`src/rtl/instruction_sequencer_pkg.sv`:
```
// Shared definitions for the instruction sequencer: state encoding,
// ALU opcodes and register-file addresses used on the control bus.
package instruction_sequencer_pkg;

    typedef enum logic [4:0] {
        S_IF1   = 5'd0,
        S_D1    = 5'd1,
        S_IF2   = 5'd2,
        S_D2    = 5'd3,
        S_IF3   = 5'd4,
        S_D3    = 5'd5,
        S_PUSH1 = 5'd6,
        S_PUSH2 = 5'd7,
        S_POP1  = 5'd8,
        S_POP2  = 5'd9,
        S_EXE   = 5'd10,
        S_RD    = 5'd11,
        S_WR    = 5'd12,
        S_INT1  = 5'd13,
        S_INT2  = 5'd14,
        S_INT3  = 5'd15
    } seq_state_e;

    localparam logic [5:0] ALU_MOV = 6'h00;
    localparam logic [5:0] ALU_DEC = 6'h08;
    localparam logic [5:0] ALU_INC = 6'h1B;

    localparam logic [3:0] REG_IR1  = 4'h0;
    localparam logic [3:0] REG_IR2  = 4'h1;
    localparam logic [3:0] REG_IV   = 4'h2;
    localparam logic [3:0] REG_IR3  = 4'h3;
    localparam logic [3:0] REG_FLAG = 4'h4;
    localparam logic [3:0] REG_MEM  = 4'hB;
    localparam logic [3:0] REG_ADDR = 4'hC;
    localparam logic [3:0] REG_IP   = 4'hD;
    localparam logic [3:0] REG_SP   = 4'hE;
    localparam logic [3:0] REG_ZR   = 4'hF;

endpackage

```
`src/rtl/instruction_sequencer_bus_map.sv`:
```
// Turns a raw (dest, s1, s2) triple into the bus form: the MEM pseudo-register
// becomes a memory read or write strobe and is replaced by ZR on the bus.
module seq_bus_map
    import instruction_sequencer_pkg::*;
(
    input  logic [3:0] raw_dest,
    input  logic [3:0] raw_s1,
    input  logic [3:0] raw_s2,
    output logic [3:0] dest,
    output logic [3:0] s1,
    output logic [3:0] s2,
    output logic       mem_rd,
    output logic       mem_wr
);

    // A write to MEM takes priority over any read operand.
    always_comb begin
        dest   = raw_dest;
        s1     = raw_s1;
        s2     = raw_s2;
        mem_rd = 1'b0;
        mem_wr = 1'b0;
        if (raw_dest == REG_MEM) begin
            mem_wr = 1'b1;
            dest   = REG_ZR;
        end else if (raw_s1 == REG_MEM || raw_s2 == REG_MEM) begin
            mem_rd = 1'b1;
            s1     = REG_ZR;
            s2     = REG_ZR;
        end
    end

endmodule

```
`src/rtl/instruction_sequencer.sv`:
```
// Microcoded instruction sequencer: walks fetch/decode/execute states and
// drives the ALU/register/memory control word for each cycle.
module instruction_sequencer
    import instruction_sequencer_pkg::*;
#(
    parameter int MEM_HS   = 1,
    parameter int IRQ_EN   = 1,
    parameter int ALU_OP_W = 6
) (
    input  logic                i_clk,
    input  logic                i_rst_n,
    input  logic [15:0]         i_ir1,
    input  logic [15:0]         i_ir2,
    input  logic                i_mem_ready,
    input  logic                i_irq,
    input  logic                i_int_en,
    output logic [4:0]          o_state,
    output logic                o_err,
    output logic                o_int_ack,
    output logic [ALU_OP_W-1:0] o_alu_op,
    output logic [3:0]          o_s1,
    output logic [3:0]          o_s2,
    output logic [3:0]          o_dest,
    output logic                o_mem_rd,
    output logic                o_mem_wr
);

    seq_state_e state, state_next;

    logic [3:0] inst, ra1, ra2, ra3;
    logic       is_op, is_push, is_pop, is_call, is_load, is_store, is_illegal, is_im16;
    logic [ALU_OP_W-1:0] dec_alu_op;
    logic [3:0] raw_dest, raw_s1, raw_s2;
    logic       stall;
    logic       unused_ir_bits;

    assign inst       = i_ir1[15:12];
    assign ra1        = i_ir1[3:0];
    assign ra2        = i_ir2[15:12];
    assign ra3        = i_ir2[11:8];
    assign is_op      = (inst[3:2] == 2'b00);
    assign is_push    = (inst == 4'hC);
    assign is_pop     = (inst == 4'hD);
    assign is_call    = (inst == 4'hB);
    assign is_load    = (inst == 4'h8);
    assign is_store   = (inst == 4'h9);
    assign is_illegal = (inst == 4'hA) || (inst == 4'hE) || (inst == 4'hF);
    assign is_im16    = (ra2 == 4'h3) || (ra3 == 4'h3);
    assign dec_alu_op = is_op ? ALU_OP_W'(i_ir1[13:8]) : ALU_OP_W'(i_ir1[11:8]);
    assign unused_ir_bits = ^{i_ir1[7:4], i_ir2[7:0]};

    always_ff @(posedge i_clk or negedge i_rst_n) begin
        if (!i_rst_n) state <= S_IF1;
        else          state <= state_next;
    end

    always_comb begin
        o_alu_op  = ALU_OP_W'(ALU_MOV);
        raw_dest  = REG_ZR;
        raw_s1    = REG_ZR;
        raw_s2    = REG_ZR;
        o_err     = 1'b0;
        o_int_ack = 1'b0;
        case (state)
            S_IF1:  begin raw_dest = REG_IR1; raw_s1 = REG_MEM; end
            S_IF2:  begin raw_dest = REG_IR2; raw_s1 = REG_MEM; end
            S_IF3:  begin raw_dest = REG_IR3; raw_s1 = REG_MEM; end
            S_D1, S_D2, S_D3: begin
                o_alu_op = ALU_OP_W'(ALU_INC);
                raw_dest = REG_IP;
                raw_s1   = REG_IP;
                o_err    = (state == S_D1) && is_illegal;
            end
            S_PUSH1, S_INT1: begin
                o_alu_op = ALU_OP_W'(ALU_DEC);
                raw_dest = REG_SP;
                raw_s1   = REG_SP;
            end
            S_PUSH2, S_WR: begin raw_dest = REG_MEM; raw_s1 = ra1; end
            S_POP1, S_RD:  begin raw_dest = ra1; raw_s1 = REG_MEM; end
            S_POP2: begin
                o_alu_op = ALU_OP_W'(ALU_INC);
                raw_dest = REG_SP;
                raw_s1   = REG_SP;
            end
            S_EXE: begin
                o_alu_op = dec_alu_op;
                raw_dest = ra1;
                raw_s1   = ra2;
                raw_s2   = ra3;
            end
            S_INT2: begin raw_dest = REG_MEM; raw_s1 = REG_IP; end
            S_INT3: begin raw_dest = REG_IP; raw_s1 = REG_IV; o_int_ack = 1'b1; end
            default: o_err = 1'b1;
        endcase
    end

    seq_bus_map u_bus_map (
        .raw_dest (raw_dest),
        .raw_s1   (raw_s1),
        .raw_s2   (raw_s2),
        .dest     (o_dest),
        .s1       (o_s1),
        .s2       (o_s2),
        .mem_rd   (o_mem_rd),
        .mem_wr   (o_mem_wr)
    );

    // Memory states freeze here until the access completes; the interrupt
    // request is therefore only acted on at the edge where IF1 really leaves.
    assign stall = (MEM_HS != 0) && (o_mem_rd || o_mem_wr) && !i_mem_ready;

    always_comb begin
        state_next = S_IF1;
        case (state)
            S_IF1:   state_next = ((IRQ_EN != 0) && i_irq && i_int_en) ? S_INT1 : S_D1;
            S_D1: begin
                if (is_push)         state_next = S_PUSH1;
                else if (is_pop)     state_next = S_POP1;
                else if (is_illegal) state_next = S_IF1;
                else                 state_next = S_IF2;
            end
            S_IF2:   state_next = S_D2;
            S_D2: begin
                if (is_im16)      state_next = S_IF3;
                else if (is_call) state_next = S_PUSH1;
                else              state_next = S_EXE;
            end
            S_IF3:   state_next = S_D3;
            S_D3:    state_next = is_call ? S_PUSH1 : S_EXE;
            S_PUSH1: state_next = S_PUSH2;
            S_PUSH2: state_next = is_call ? S_EXE : S_IF1;
            S_POP1:  state_next = S_POP2;
            S_POP2:  state_next = S_IF1;
            S_EXE: begin
                if (is_load)       state_next = S_RD;
                else if (is_store) state_next = S_WR;
                else               state_next = S_IF1;
            end
            S_RD, S_WR: state_next = S_IF1;
            S_INT1:  state_next = S_INT2;
            S_INT2:  state_next = S_INT3;
            S_INT3:  state_next = S_IF1;
            default: state_next = S_IF1;
        endcase
        if (stall) state_next = state;
    end

    assign o_state = state;

endmodule

```
`config.mk`:
```
export PLATFORM = asap7
export DESIGN_NAME = instruction_sequencer
export DESIGN_NICKNAME = d
export VERILOG_FILES = /design/src/rtl/instruction_sequencer_pkg.sv /design/src/rtl/instruction_sequencer_bus_map.sv /design/src/rtl/instruction_sequencer.sv
export SDC_FILE = /design/constraint.sdc
export NUM_CORES = 1
export LEC_CHECK = 0
export BUFFER_PORTS_ARGS = -buffer_cell BUFx2_ASAP7_75t_R
export CAP_MARGIN = 20
export CORE_MARGIN = 1.2
export CORE_UTILIZATION = 45
export CORNER = WC
export DETAILED_ROUTE_END_ITERATION = 10
export HOLD_SLACK_MARGIN = 2.0
export PLACE_DENSITY_LB_ADDON = 0.15
export SLEW_MARGIN = 20
export SYNTH_ARGS = -nofsm -noshare
export SYNTH_HDL_FRONTEND = slang
export SYNTH_SLANG_ARGS = --single-unit
```
`constraint.sdc`:
```
# times in ps, capacitances in fF
create_clock -name i_clk -period 690 [get_ports i_clk]
set_input_delay 69 -clock i_clk [delete_from_list [all_inputs] [get_ports i_clk]]
set_output_delay 69 -clock i_clk [all_outputs]
set_load 0.5 [all_outputs]
```
* Word level (Yosys, flattened, before mapping)
Index checks and enable logic that the tools add are counted. W data, S select, Z words.
Storage, ports and cells: register bits 5, output and inout bits 27, logic and storage cells 76
Operators by class: equality and inequality tests 28, multiplexer cells 25, reduce and logical (&&, ||, !) cells 22
Operator list (count):
- $mux W4 | 14
- $pmux W4 S12 | 1
- $eq A4 B4 Y1 const B | 11
- $eq A5 B4 Y1 const B | 8
- $pmux W4 S7 | 1
- $pmux W4 S6 | 1
- $eq A5 B3 Y1 const B | 4
- $pmux W6 S3 | 1
- $reduce_or A13 Y1 | 1
- $reduce_or A3 Y1 | 4
- $reduce_or A4 Y1 | 3
- $eq A5 B2 Y1 const B | 2
- $eq A4 B2 Y1 const B | 2
- $mux W6 | 1
- $eq A5 B1 Y1 const B | 1
- $logic_not A5 Y1 | 1
- $logic_or A1 B1 Y1 | 5
- $reduce_or A5 Y1 | 1
- $mux W1 | 4
- $reduce_or A2 Y1 | 2
- $logic_and A1 B1 Y1 | 3
- $logic_not A2 Y1 | 1
- $mux W2 | 1
- $pmux W1 S2 | 1
- $logic_not A1 Y1 | 1

* Longest topological paths before layout
Gate-level depths: netlist (run 1).
word-level depth 9, gate-level depth with buffers 11, mapped depth without buffers 8

* Hierarchy
From an unflattened synthesis (run 1), not the netlist that was laid out.
Unflattened totals: cell total of the unflattened synthesis 166, area, all modules 16.548 µm²
Modules (own cells, without submodules):
- instruction_sequencer | times used 1, cells an instance 141, area an instance 14.332 µm², sequential area each 1.516 µm²
- seq_bus_map | times used 1, cells an instance 25, area an instance 2.216 µm², sequential area each 0.000 µm²

* Worst setup path before layout (run 1)
OpenSTA, ideal clock, no wires.
path kind register to output, from register state[2] (netlist: o_state[2]), to output o_s1[2], data arrival time 458.6 ps, data required time 621.0 ps, path slack 162.4 ps, cell stages (with the launch flop) 10, path buffers 1, path through DFFASRHQNx1 > BUFx6f > OR2x2 > OAI21x1 > AO32x1 > AO32x1 > NOR3x1 > OAI21x1 > INVx4 > OR3x1
On the way: word-level cells in the longest chain between the ends 7, elaborated cells on any way between the ends 32, classes of those cells 18 x eq/ne; 5 x mux; 9 x reduce/logical
Ends and longest elaborated chain:
- start, declared | RTL line instruction_sequencer.sv:28 | seq_state_e state, state_next;
- start signal, assigned | RTL line instruction_sequencer.sv:54 | else state <= state_next;
- $eq A5 B4 Y1, or another cell as far along | RTL line instruction_sequencer.sv:64 | case (state)
- $reduce_or A5 Y1 (no source line), or another cell as far along
- $pmux W4 S6 | RTL line instruction_sequencer.sv:64
- $eq A4 B4 Y1 | RTL line instruction_sequencer_bus_map.sv:26 | end else if (raw_s1 == REG_MEM || raw_s2 == REG_MEM) begin
- $logic_or A1 B1 Y1 | RTL line instruction_sequencer_bus_map.sv:26
- $mux W4 | RTL line instruction_sequencer_bus_map.sv:26
- $mux W4 * | RTL line instruction_sequencer_bus_map.sv:23 | if (raw_dest == REG_MEM) begin
- end, declared | RTL line instruction_sequencer.sv:21 | output logic [3:0] o_s1,
Mark *: on every way between the ends. The rest lies on a longest branch, timed or not.

* Worst setup path in the final report (run 1)
from register state[1] (netlist: o_state[1]), to output o_s1[2]
Same word-level chain as after synthesis.

==> results of run 1 <==
==> per-stage QoR <==
stage	cell area (µm²)	hold slack (ps)	power, W	setup WS (ps)
floorplan	17.2	40.8	0.000146	162
global placement	20.5	64.3	0.000162	60.9
detailed placement	20.5	64.6	0.000162	57.4
CTS	20.8	12.0	0.000168	2.09
global route	20.8	12.5	0.000176	16.7
finish	20.8	11.9	0.000168	38.2
==> logic make-up (layout without fill, tap and decap cells) <==
logic type      after synthesis  count (layout)  synth area share
simple gates                 56              56             0.308
xor+xnor                      1               1           0.00939
buf+inv                      32              74             0.167
other cells                   2               5           0.00512
fa+ha+maj                     1               1           0.00769
flops                         4               4            0.0888
compound gates               60              60             0.413
==> cells in the final DEF, fill, tap and decap left out, types with 3 or more instances in the layout <==
cell	count
AND3x1	9
AO21x1	24
AO32x1	4
AO22x1	4
BUFx2	54
NAND2x1	12
AND5x1	3
OR3x1	6
AND2x2	7
TIEHIx1	4
OA211x2	4
NOR2x1	4
OR2x2	3
DFFASRHQNx1	4
INVx1	12
AO211x2	4
AND4x1	6
OA21x2	7
OAI21x1	4
==> report_power, final <==
group	leakage (nW)	internal [W]	switching (W)
Combinational	212	0.0000761	0.0000741
Sequential	9.48	0.00000995	0.00000235
Clock	2.83	0.00000340	0.00000190
==> worst reg2reg max path, stage delays in order, from the launching register on <==
cell         delay [ps]
DFFASRHQNx1         121
BUFx2                80
AND2x2               56
AO32x1               47
AO32x1               61
OA31x2               56
AOI21x1              34
OA21x2               41
==> worst max path at each step <==
stage / from / end / slack [ps] / cells after the start
global route: o_state[1] / o_s1[2] / 17 / 9
CTS: o_state[1] / o_s1[2] / 2 / 9
detailed placement: o_state[1] / o_s1[2] / 57 / 9
floorplan: o_state[2] / o_s1[2] / 162 / 9
finish: o_state[1] / o_s1[2] / 38 / 9
global placement: o_state[1] / o_s1[2] / 61 / 9
==> layout make-up <==
class	count	share of cell area
flip-flops and latches	4	0.0730
tie cells	5	0.0105
multi-input cells	118	0.608
inverters	17	0.0435
well taps	44	0.0618
repair buffers	54	0.193
clock buffers	3	0.0105
==> cells in the mapped netlist <==
cell type	count	share of area
AO211x2	4	0.055
BUFx3	3	0.015
AO22x1	4	0.031
INVx3	1	0.0043
AOI21x1	2	0.014
OA31x2	1	0.013
MAJx2	1	0.0077
NOR2x2	1	0.0085
AOI211x1	2	0.020
AO21x1	24	0.12
AND2x2	7	0.036
INVx1	12	0.031
AO32x1	4	0.027
BUFx6f	6	0.051
AND5x1	3	0.020
AND3x1	9	0.046
NOR2x1	4	0.020
BUFx2	4	0.017
NOR3x1	1	0.0094
OA33x2	1	0.0085
OR4x1	2	0.012
OAI21x1	4	0.027
INVx2	2	0.0068
AND4x1	6	0.036
XOR2x2	1	0.0094
DFFASRHQNx1	4	0.089
OA211x2	4	0.027
INVx5	1	0.0060
AO33x2	1	0.0085
TIELOx1	1	0.0026
OA21x2	7	0.042
OR5x1	1	0.0068
TIEHIx1	1	0.0026
OR3x1	7	0.036
INVx4	1	0.0051
NAND2x1	12	0.061
OR2x2	3	0.015
BUFx12f	2	0.031
AO221x1	2	0.017
==> per-layer routing <==
metal  vias to the layer above  share of wire
M6                           0              0
M2                         880           0.36
M3                         113           0.47
M4                          24           0.12
M7                           -              0
M5                           0          0.049
M1                         658              -
==> flow_summary.yaml, run 1 <==
outcome:
  status: "completed"
routing:
  drt_pass1_iterations: 2
  routed-wl-m3_um: 200
  wl_m4_um: 49
  m2Wirelength_um: 155
  route.detailed.drc: 0
  wl_per_cell_um: 1.74
  finalWirelength_um: 426
  vias: 1675
  postRouteAntennaNets: 0
  vias_per_cell: 6.84
  drt_iter0_markers: 26
cells_and_area:
  multi_input_area_um2: 12.6
  drive_above_1_share: 0.468
  fin_util: 0.573
  largest_reg_flops: 4
  regArea_um2: 1.52
  syn_to_final_growth_pct: 21.7
  num_antenna_cells: 0
  final_nets: 240
  fin_cells: 245
  fillers: 212
timing:
  relSlewSlack: 0.697
  post-route-period-util: 0.945
  finalMaxSlewViolations: 0
  rsz0062_at_grt: "no"
  setup_viol: 0
  fmax_ghz: 1.53
  period_needed_ps: 652
  tightest_slew_ps: 96.8
  setup_tns_ps: 0
  finalHoldViolCount: 0
  finClkSkew_ps: 1.94
worst_setup_path:
  worstSetupStartpointType: "flip-flop"
  cpLargestDelayFamily: "compound AO/OA/AOI/OAI gates"
  crit_chain: "BUFx2 -> AND2x2 -> AO32x1 -> AO32x1 -> NOR3x1 -> OAI21x1 -> INVx4 -> OR3x1 -> BUFx2"
  slowest_stage: "DFFASRHQNx1"
  reg2reg_depth: 7
  crit_type: "reg2out"
  max_stage_delay_ps: 115
  r2r-end: "o_state[3]"
  r2r_start: "o_state[1]"
  crit_buf_inv: 3
  cp_max_fo: 17
  arrival_ps: 583
  r2r_slack_ps: 163
  end_kind: "output pin"
  worst_ep_required_time_ps: 621
clock_tree:
  clk_pin_slew_ps: 14
  htree_levels: 1
  clk_path_buf_depth: 2
  cts-resized-gates: 0
  cts_buffers: 3
  postCtsSetupBuffers: 0
  cts_root_buf: "BUFx2"
  cts.sinks: 4
  cts_tree: "built"
  clock_latency_ps: 49
  ctsHoldBuffers: 0
grt:
  grt_max_degree: 24
  top_usage_layer: "M2"
  grt-ovfl-total: 0
  first_global_vias: 1601
  m3_usage: 0.135
  grt_usage: 0.0684
  grt_use_m2: 0.145
  grt_pass1_wl_um: 701
  grtUsagem4: 0.0251
pwr:
  ir_drop_uv: 2220
  p_per_area_nw_per_um2: 8080
  leakage_nw: 225
die:
  coreArea_um2: 36.2
  dieHeight_um: 8.56
  die_x_um: 8.56
  rows: 22
  die_area_um2: 73.3
  start_util: 0.471
  io_pins: 64
place:
  placedCellCount: 242
  hpwlAfterDp_um: 341
  portBuffers: 50
  gp_congestion: 0.500
yosys:
  ys_types: 39
  synth_seq_area_share: 0.0888
  yosysWarnings: 1
  syn-cell-area_um2: 17.1
  synth-seq-cells: 4
  avgSynthCellArea_um2: 0.109
  synth_cells: 156
job:
  maxCapViolCount: 0
min_path:
  min_path_type: "in2async"
Power figures use the tool's default switching activity.
==> run 2, diff against run 1 <==
ABC_AREA = 1   (was not set)
==> run 2 against run 1 <==
Non-clock buffer count unchanged; largest power group unchanged; sequential power is 23% lower; routed wire length is 13% higher; first-iteration DRC count decreased by 19%; register-to-register slack got worse by 50 ps; die area is 23% higher.
==> flow_summary.yaml, run 2 <==
timing:
  setup_viol: 0
  finalMaxSlewViolations: 0
  period_needed_ps: 646
  rsz0062_at_grt: "no"
  finalHoldViolCount: 0
  fmax_ghz: 1.55
  setup_tns_ps: 0
  post-route-period-util: 0.936
  relSlewSlack: 0.616
  finClkSkew_ps: 1.81
  tightest_slew_ps: 123
yosys:
  ys.flop_type: "DFFASRHQNx1"
  synth_seq_area_share: 0.0671
  synth_area_leaders: "NAND2x1 15%, NOR2x1 13%, NAND2x2 10%"
  synthArstFlopShare: 1.00
  ys_top_cells_by_count: "40 x NAND2x1, 34 x NOR2x1, 26 x INVx1"
  yosysTopAreaCellShare: 0.155
  synth_area_leader_cell: "NAND2x1"
  yosysMostFrequentCell: "NAND2x1"
  syn-cell-area_um2: 22.6
  synth_cells: 213
  avgSynthCellArea_um2: 0.106
  synth-seq-cells: 4
  ys_types: 33
  yosysWarnings: 1
routing:
  finalWirelength_um: 483
  drt_pass1_iterations: 3
  postRouteAntennaNets: 0
  route.detailed.drc: 0
  vias: 1834
  drt_iter0_markers: 21
  wl_per_cell_um: 1.52
  vias_per_cell: 5.77
clock_tree:
  clock_latency_ps: 50
  ctsHoldBuffers: 0
  cts_root_buf: "BUFx2"
  cts-resized-gates: 0
  cts.sinks: 4
  clk_pin_slew_ps: 14
  cts_buffers: 3
  cts_tree: "built"
  htree_levels: 1
  clk_path_buf_depth: 2
  postCtsSetupBuffers: 0
cells_and_area:
  layout_commonest_cell: "BUFx2"
  mostFrequentLayoutCells: "57 x BUFx2, 40 x NAND2x1, 34 x NOR2x1"
  final_area_um2: 27.4
  syn_to_final_growth_pct: 21.0
  final_nets: 307
  drive_above_1_share: 0.366
  largest_reg_flops: 4
  num_antenna_cells: 0
grt:
  grt_pass1_wl_um: 774
  grt_max_degree: 11
  grt-ovfl-total: 0
  first_global_vias: 1787
  grt_usage: 0.0668
pwr:
  leakage_nw: 310
  p_per_area_nw_per_um2: 7600
  ir_drop_uv: 1380
worst_setup_path:
  worst_ep_required_time_ps: 621
  r2r_slack_ps: 112
  cp_max_fo: 8
  crit_type: "reg2out"
  arrival_ps: 577
  worstSetupStartpointType: "flip-flop"
  r2r-end: "o_state[1]"
  end_kind: "output pin"
  r2r_start: "o_state[0]"
  reg2reg_depth: 10
die:
  coreArea_um2: 47.4
  die_x_um: 9.49
  die_area_um2: 90.0
  start_util: 0.477
  dieHeight_um: 9.49
  io_pins: 64
  rows: 25
job:
  maxCapViolCount: 0
outcome:
  status: "completed"
min_path:
  min_path_type: "in2async"
place:
  portBuffers: 50
  dpl_cell_area_um2: 27.1
  gp_congestion: 0.528
  hpwlAfterDp_um: 426
==> run 2: critical path, stage by stage (launching register included) <==
cell and delay [ps]:
DFFASRHQNx1 77, BUFx2 79, NOR2x1 74, NAND2x2 34, NAND2x2 28, AOI211x1 51
OAI21x1 45, AND2x4 48, NOR2x2 22, NOR2x2 20, NAND2x1 19, BUFx2 27
==> run 2: worst max path at each step <==
stage          depth (start not counted)  slack, ps       to       start
2_1_floorplan                         11        190  o_s2[2]  o_state[0]
3_3_place_gp                          11        100  o_s2[2]  o_state[0]
3_5_place_dp                          11         97  o_s2[2]  o_state[0]
4_1_cts                               11         41  o_s2[2]  o_state[0]
5_1_grt                               11         20  o_s2[3]  o_state[0]
6_report                              11         44  o_s2[2]  o_state[0]
==> run 2: stage by stage <==
| step | instances | utilization | total power (W) | hold slack [ps] | worst slack, ps |
|---|---|---|---|---|---|
| after floorplan | 216 | - | 0.000172 | 40.8 | 190 |
| after global placement | 315 | 0.573 | 0.000203 | 65.3 | 100 |
| after detailed placement | 315 | 0.573 | 0.000204 | 65.4 | 97.0 |
| after CTS | 318 | 0.577 | 0.000210 | 12.5 | 40.6 |
| after global routing | 318 | 0.577 | 0.000220 | 10.2 | 20.1 |
| final | 318 | 0.577 | 0.000208 | 12.7 | 43.8 |
==> run 2: kinds of logic after synthesis <==
family                 count (synthesis)  synth area share
flip-flops                             4            0.0671
AND/OR/NAND/NOR                      137             0.636
buffers and inverters                 37             0.126
AO/OA/AOI/OAI                         33             0.167
other                                  2           0.00387
==> run 2: report_power, final <==
group          internal [W]  switching, W   total (W)
logic             0.0000796      0.000113    0.000193
registers        0.00000893   0.000000501  0.00000944
clock network    0.00000339    0.00000196  0.00000536
total             0.0000919      0.000116    0.000208
==> run 2: cell type report <==
class | instances | area, µm²
tie cells | 5 | 0.219
well taps | 50 | 1.46
fillers | 325 | 20.0
flip-flops and latches | 4 | 1.52
clock buffers | 3 | 0.219
multi-input cells | 170 | 18.2
repair buffers | 54 | 3.94
inverters | 32 | 1.85
==> run 2: routing by layer <==
layer	vias to the layer above	wire (µm)	GRT usage
M7	-	0	0
M6	0	0	0
M5	0	33	0.0261
M4	28	46	0.0219
M3	95	214	0.125
M2	927	188	0.151
M1	784	-	-
==> run 3, diff against run 2 <==
PLACE_DENSITY = 0.73   (was not set)
PLACE_DENSITY_LB_ADDON = not set   (was 0.15)
==> run 3 against run 2 <==
Sequential share of layout area fell by 0.061 points; count of clock-buffer cells in the layout stayed put; worst setup slack lost 2.7 ps; final area rose by 1.1%; critical path type unchanged; largest cell class unchanged; highest routed layer unchanged.
==> flow_summary.yaml, run 3 (synthesis results as in run 2) <==
routing:
  wl_per_cell_um: 1.49
  m2Wirelength_um: 191
  finalWirelength_um: 478
  drt_iter0_markers: 21
  routed-wl-m3_um: 224
  route.detailed.drc: 0
  drt_pass1_iterations: 3
  highest_layer: "M5"
  postRouteAntennaNets: 0
  vias_per_cell: 5.79
  vias: 1860
  wl_m4_um: 39
worst_setup_path:
  arrival_ps: 580
  worstSetupStartpointType: "flip-flop"
  end_kind: "output pin"
  worst_ep_required_time_ps: 621
  crit_type: "reg2out"
  cp_max_fo: 8
  r2r_slack_ps: 114
pwr:
  leakage_nw: 316
  clock_power_share: 0.026
  power.internal_w: 0.0000935
  p_per_area_nw_per_um2: 7590
  ir_drop_uv: 1270
  p_comb_frac: 0.925
  pwr-share-seq: 0.049
  switching_power_w: 0.000116
  finalPower_w: 0.000210
  p_sw_frac: 0.553
outcome:
  status: "completed"
clock_tree:
  cts_tree: "built"
  cts.sinks: 4
  ctsHoldBuffers: 0
  clk_path_buf_depth: 2
  postCtsSetupBuffers: 0
  htree_levels: 1
  cts_buffers: 3
  cts-resized-gates: 0
  clock_latency_ps: 50
  cts_root_buf: "BUFx2"
  clk_pin_slew_ps: 15
grt:
  first_global_vias: 1709
  grt_usage: 0.0656
  grt_max_degree: 11
  grt-ovfl-total: 0
  grt_pass1_wl_um: 772
timing:
  finClkSkew_ps: 2.37
  relSlewSlack: 0.618
  fmax_ghz: 1.54
  rsz0062_at_grt: "no"
  post-route-period-util: 0.940
  period_needed_ps: 649
  setup_viol: 0
  finalMaxSlewViolations: 0
  finalHoldViolCount: 0
  setup_tns_ps: 0
  tightest_slew_ps: 122
cells_and_area:
  mostFrequentLayoutCells: "58 x BUFx2, 40 x NAND2x1, 34 x NOR2x1"
  fillers: 300
  final_nets: 310
  largest_reg_flops: 4
  num_antenna_cells: 0
  fin_cells: 321
  drive_above_1_share: 0.373
  layout_commonest_cell: "BUFx2"
  syn_to_final_growth_pct: 22.3
place:
  hpwlAfterDp_um: 421
  portBuffers: 50
  placedCellCount: 315
  gp_congestion: 0.548
die:
  io_pins: 64
  die_area_um2: 90.0
  die_x_um: 9.49
  dieHeight_um: 9.49
  coreArea_um2: 47.4
  start_util: 0.477
  rows: 25
job:
  maxCapViolCount: 0
min_path:
  min_path_type: "in2async"
-- run 3: cell types whose count changed in the layout (fill, tap and decap cells not counted), sizes merged --
cell	before	now
BUF	57	60
-- run 3: through the flow --
stage / util / hold WS (ps) / cell area, µm² / setup WS (ps)
3_3_place_gp: 0.573 / 64.6 / 27.1 / 77.2
4_1_cts: 0.577 / 11.1 / 27.4 / 18.7
3_5_place_dp: 0.573 / 64.8 / 27.1 / 74.8
5_1_grt: 0.584 / 9.51 / 27.7 / 13.9
2_1_floorplan: - / 40.8 / 22.7 / 190
6_report: 0.584 / 10.7 / 27.7 / 41.2
-- run 3: worst paths after layout --
check	startpoint	end	cells after the start
min in group i_clk	i_mem_ready	o_state[2]	4
max in group asynchronous	i_rst_n	o_state[3]	1
min reg2reg	o_state[1]	o_state[1]	4
max	o_state[0]	o_s2[2]	11
min	i_rst_n	o_state[0]	1
max reg2reg	o_state[0]	o_state[1]	10
-- run 3: cell type report --
| class | count | area, µm² | area share |
|---|---|---|---|
| well taps | 50 | 1.46 | 0.0527 |
| clock buffers | 3 | 0.219 | 0.00791 |
| multi-input cells | 170 | 18.2 | 0.656 |
| flip-flops and latches | 4 | 1.52 | 0.0548 |
| tie cells | 5 | 0.219 | 0.00791 |
| repair buffers | 57 | 4.24 | 0.153 |
| inverters | 32 | 1.85 | 0.0669 |
-- run 3: worst max-delay path, cell delays in order (launching register included) --
cell         delay [ps]
DFFASRHQNx1          77
BUFx2                78
NOR2x1               77
NAND2x2              34
NAND2x2              27
AOI211x1             52
OAI21x1              44
AND2x4               47
NOR2x2               22
NOR2x2               21
NAND2x1              19
BUFx2                28
-- run 3: routing by layer --
| metal | track usage | up-vias |
|---|---|---|
| M7 | 0 | - |
| M6 | 0 | 0 |
| M5 | 0.0214 | 0 |
| M4 | 0.0137 | 25 |
| M3 | 0.128 | 96 |
| M2 | 0.153 | 949 |
| M1 | - | 790 |
-- run 3: power by group through the flow --
stage | Clock [W] | Sequential [W] | Combinational (W)
after floorplan | 0 | 0.0000109 | 0.000161
after global placement | 0 | 0.0000112 | 0.000192
after detailed placement | 0 | 0.0000112 | 0.000193
after CTS | 0.00000541 | 0.0000111 | 0.000193
after global routing | 0.00000571 | 0.0000104 | 0.000206
final | 0.00000541 | 0.0000103 | 0.000194
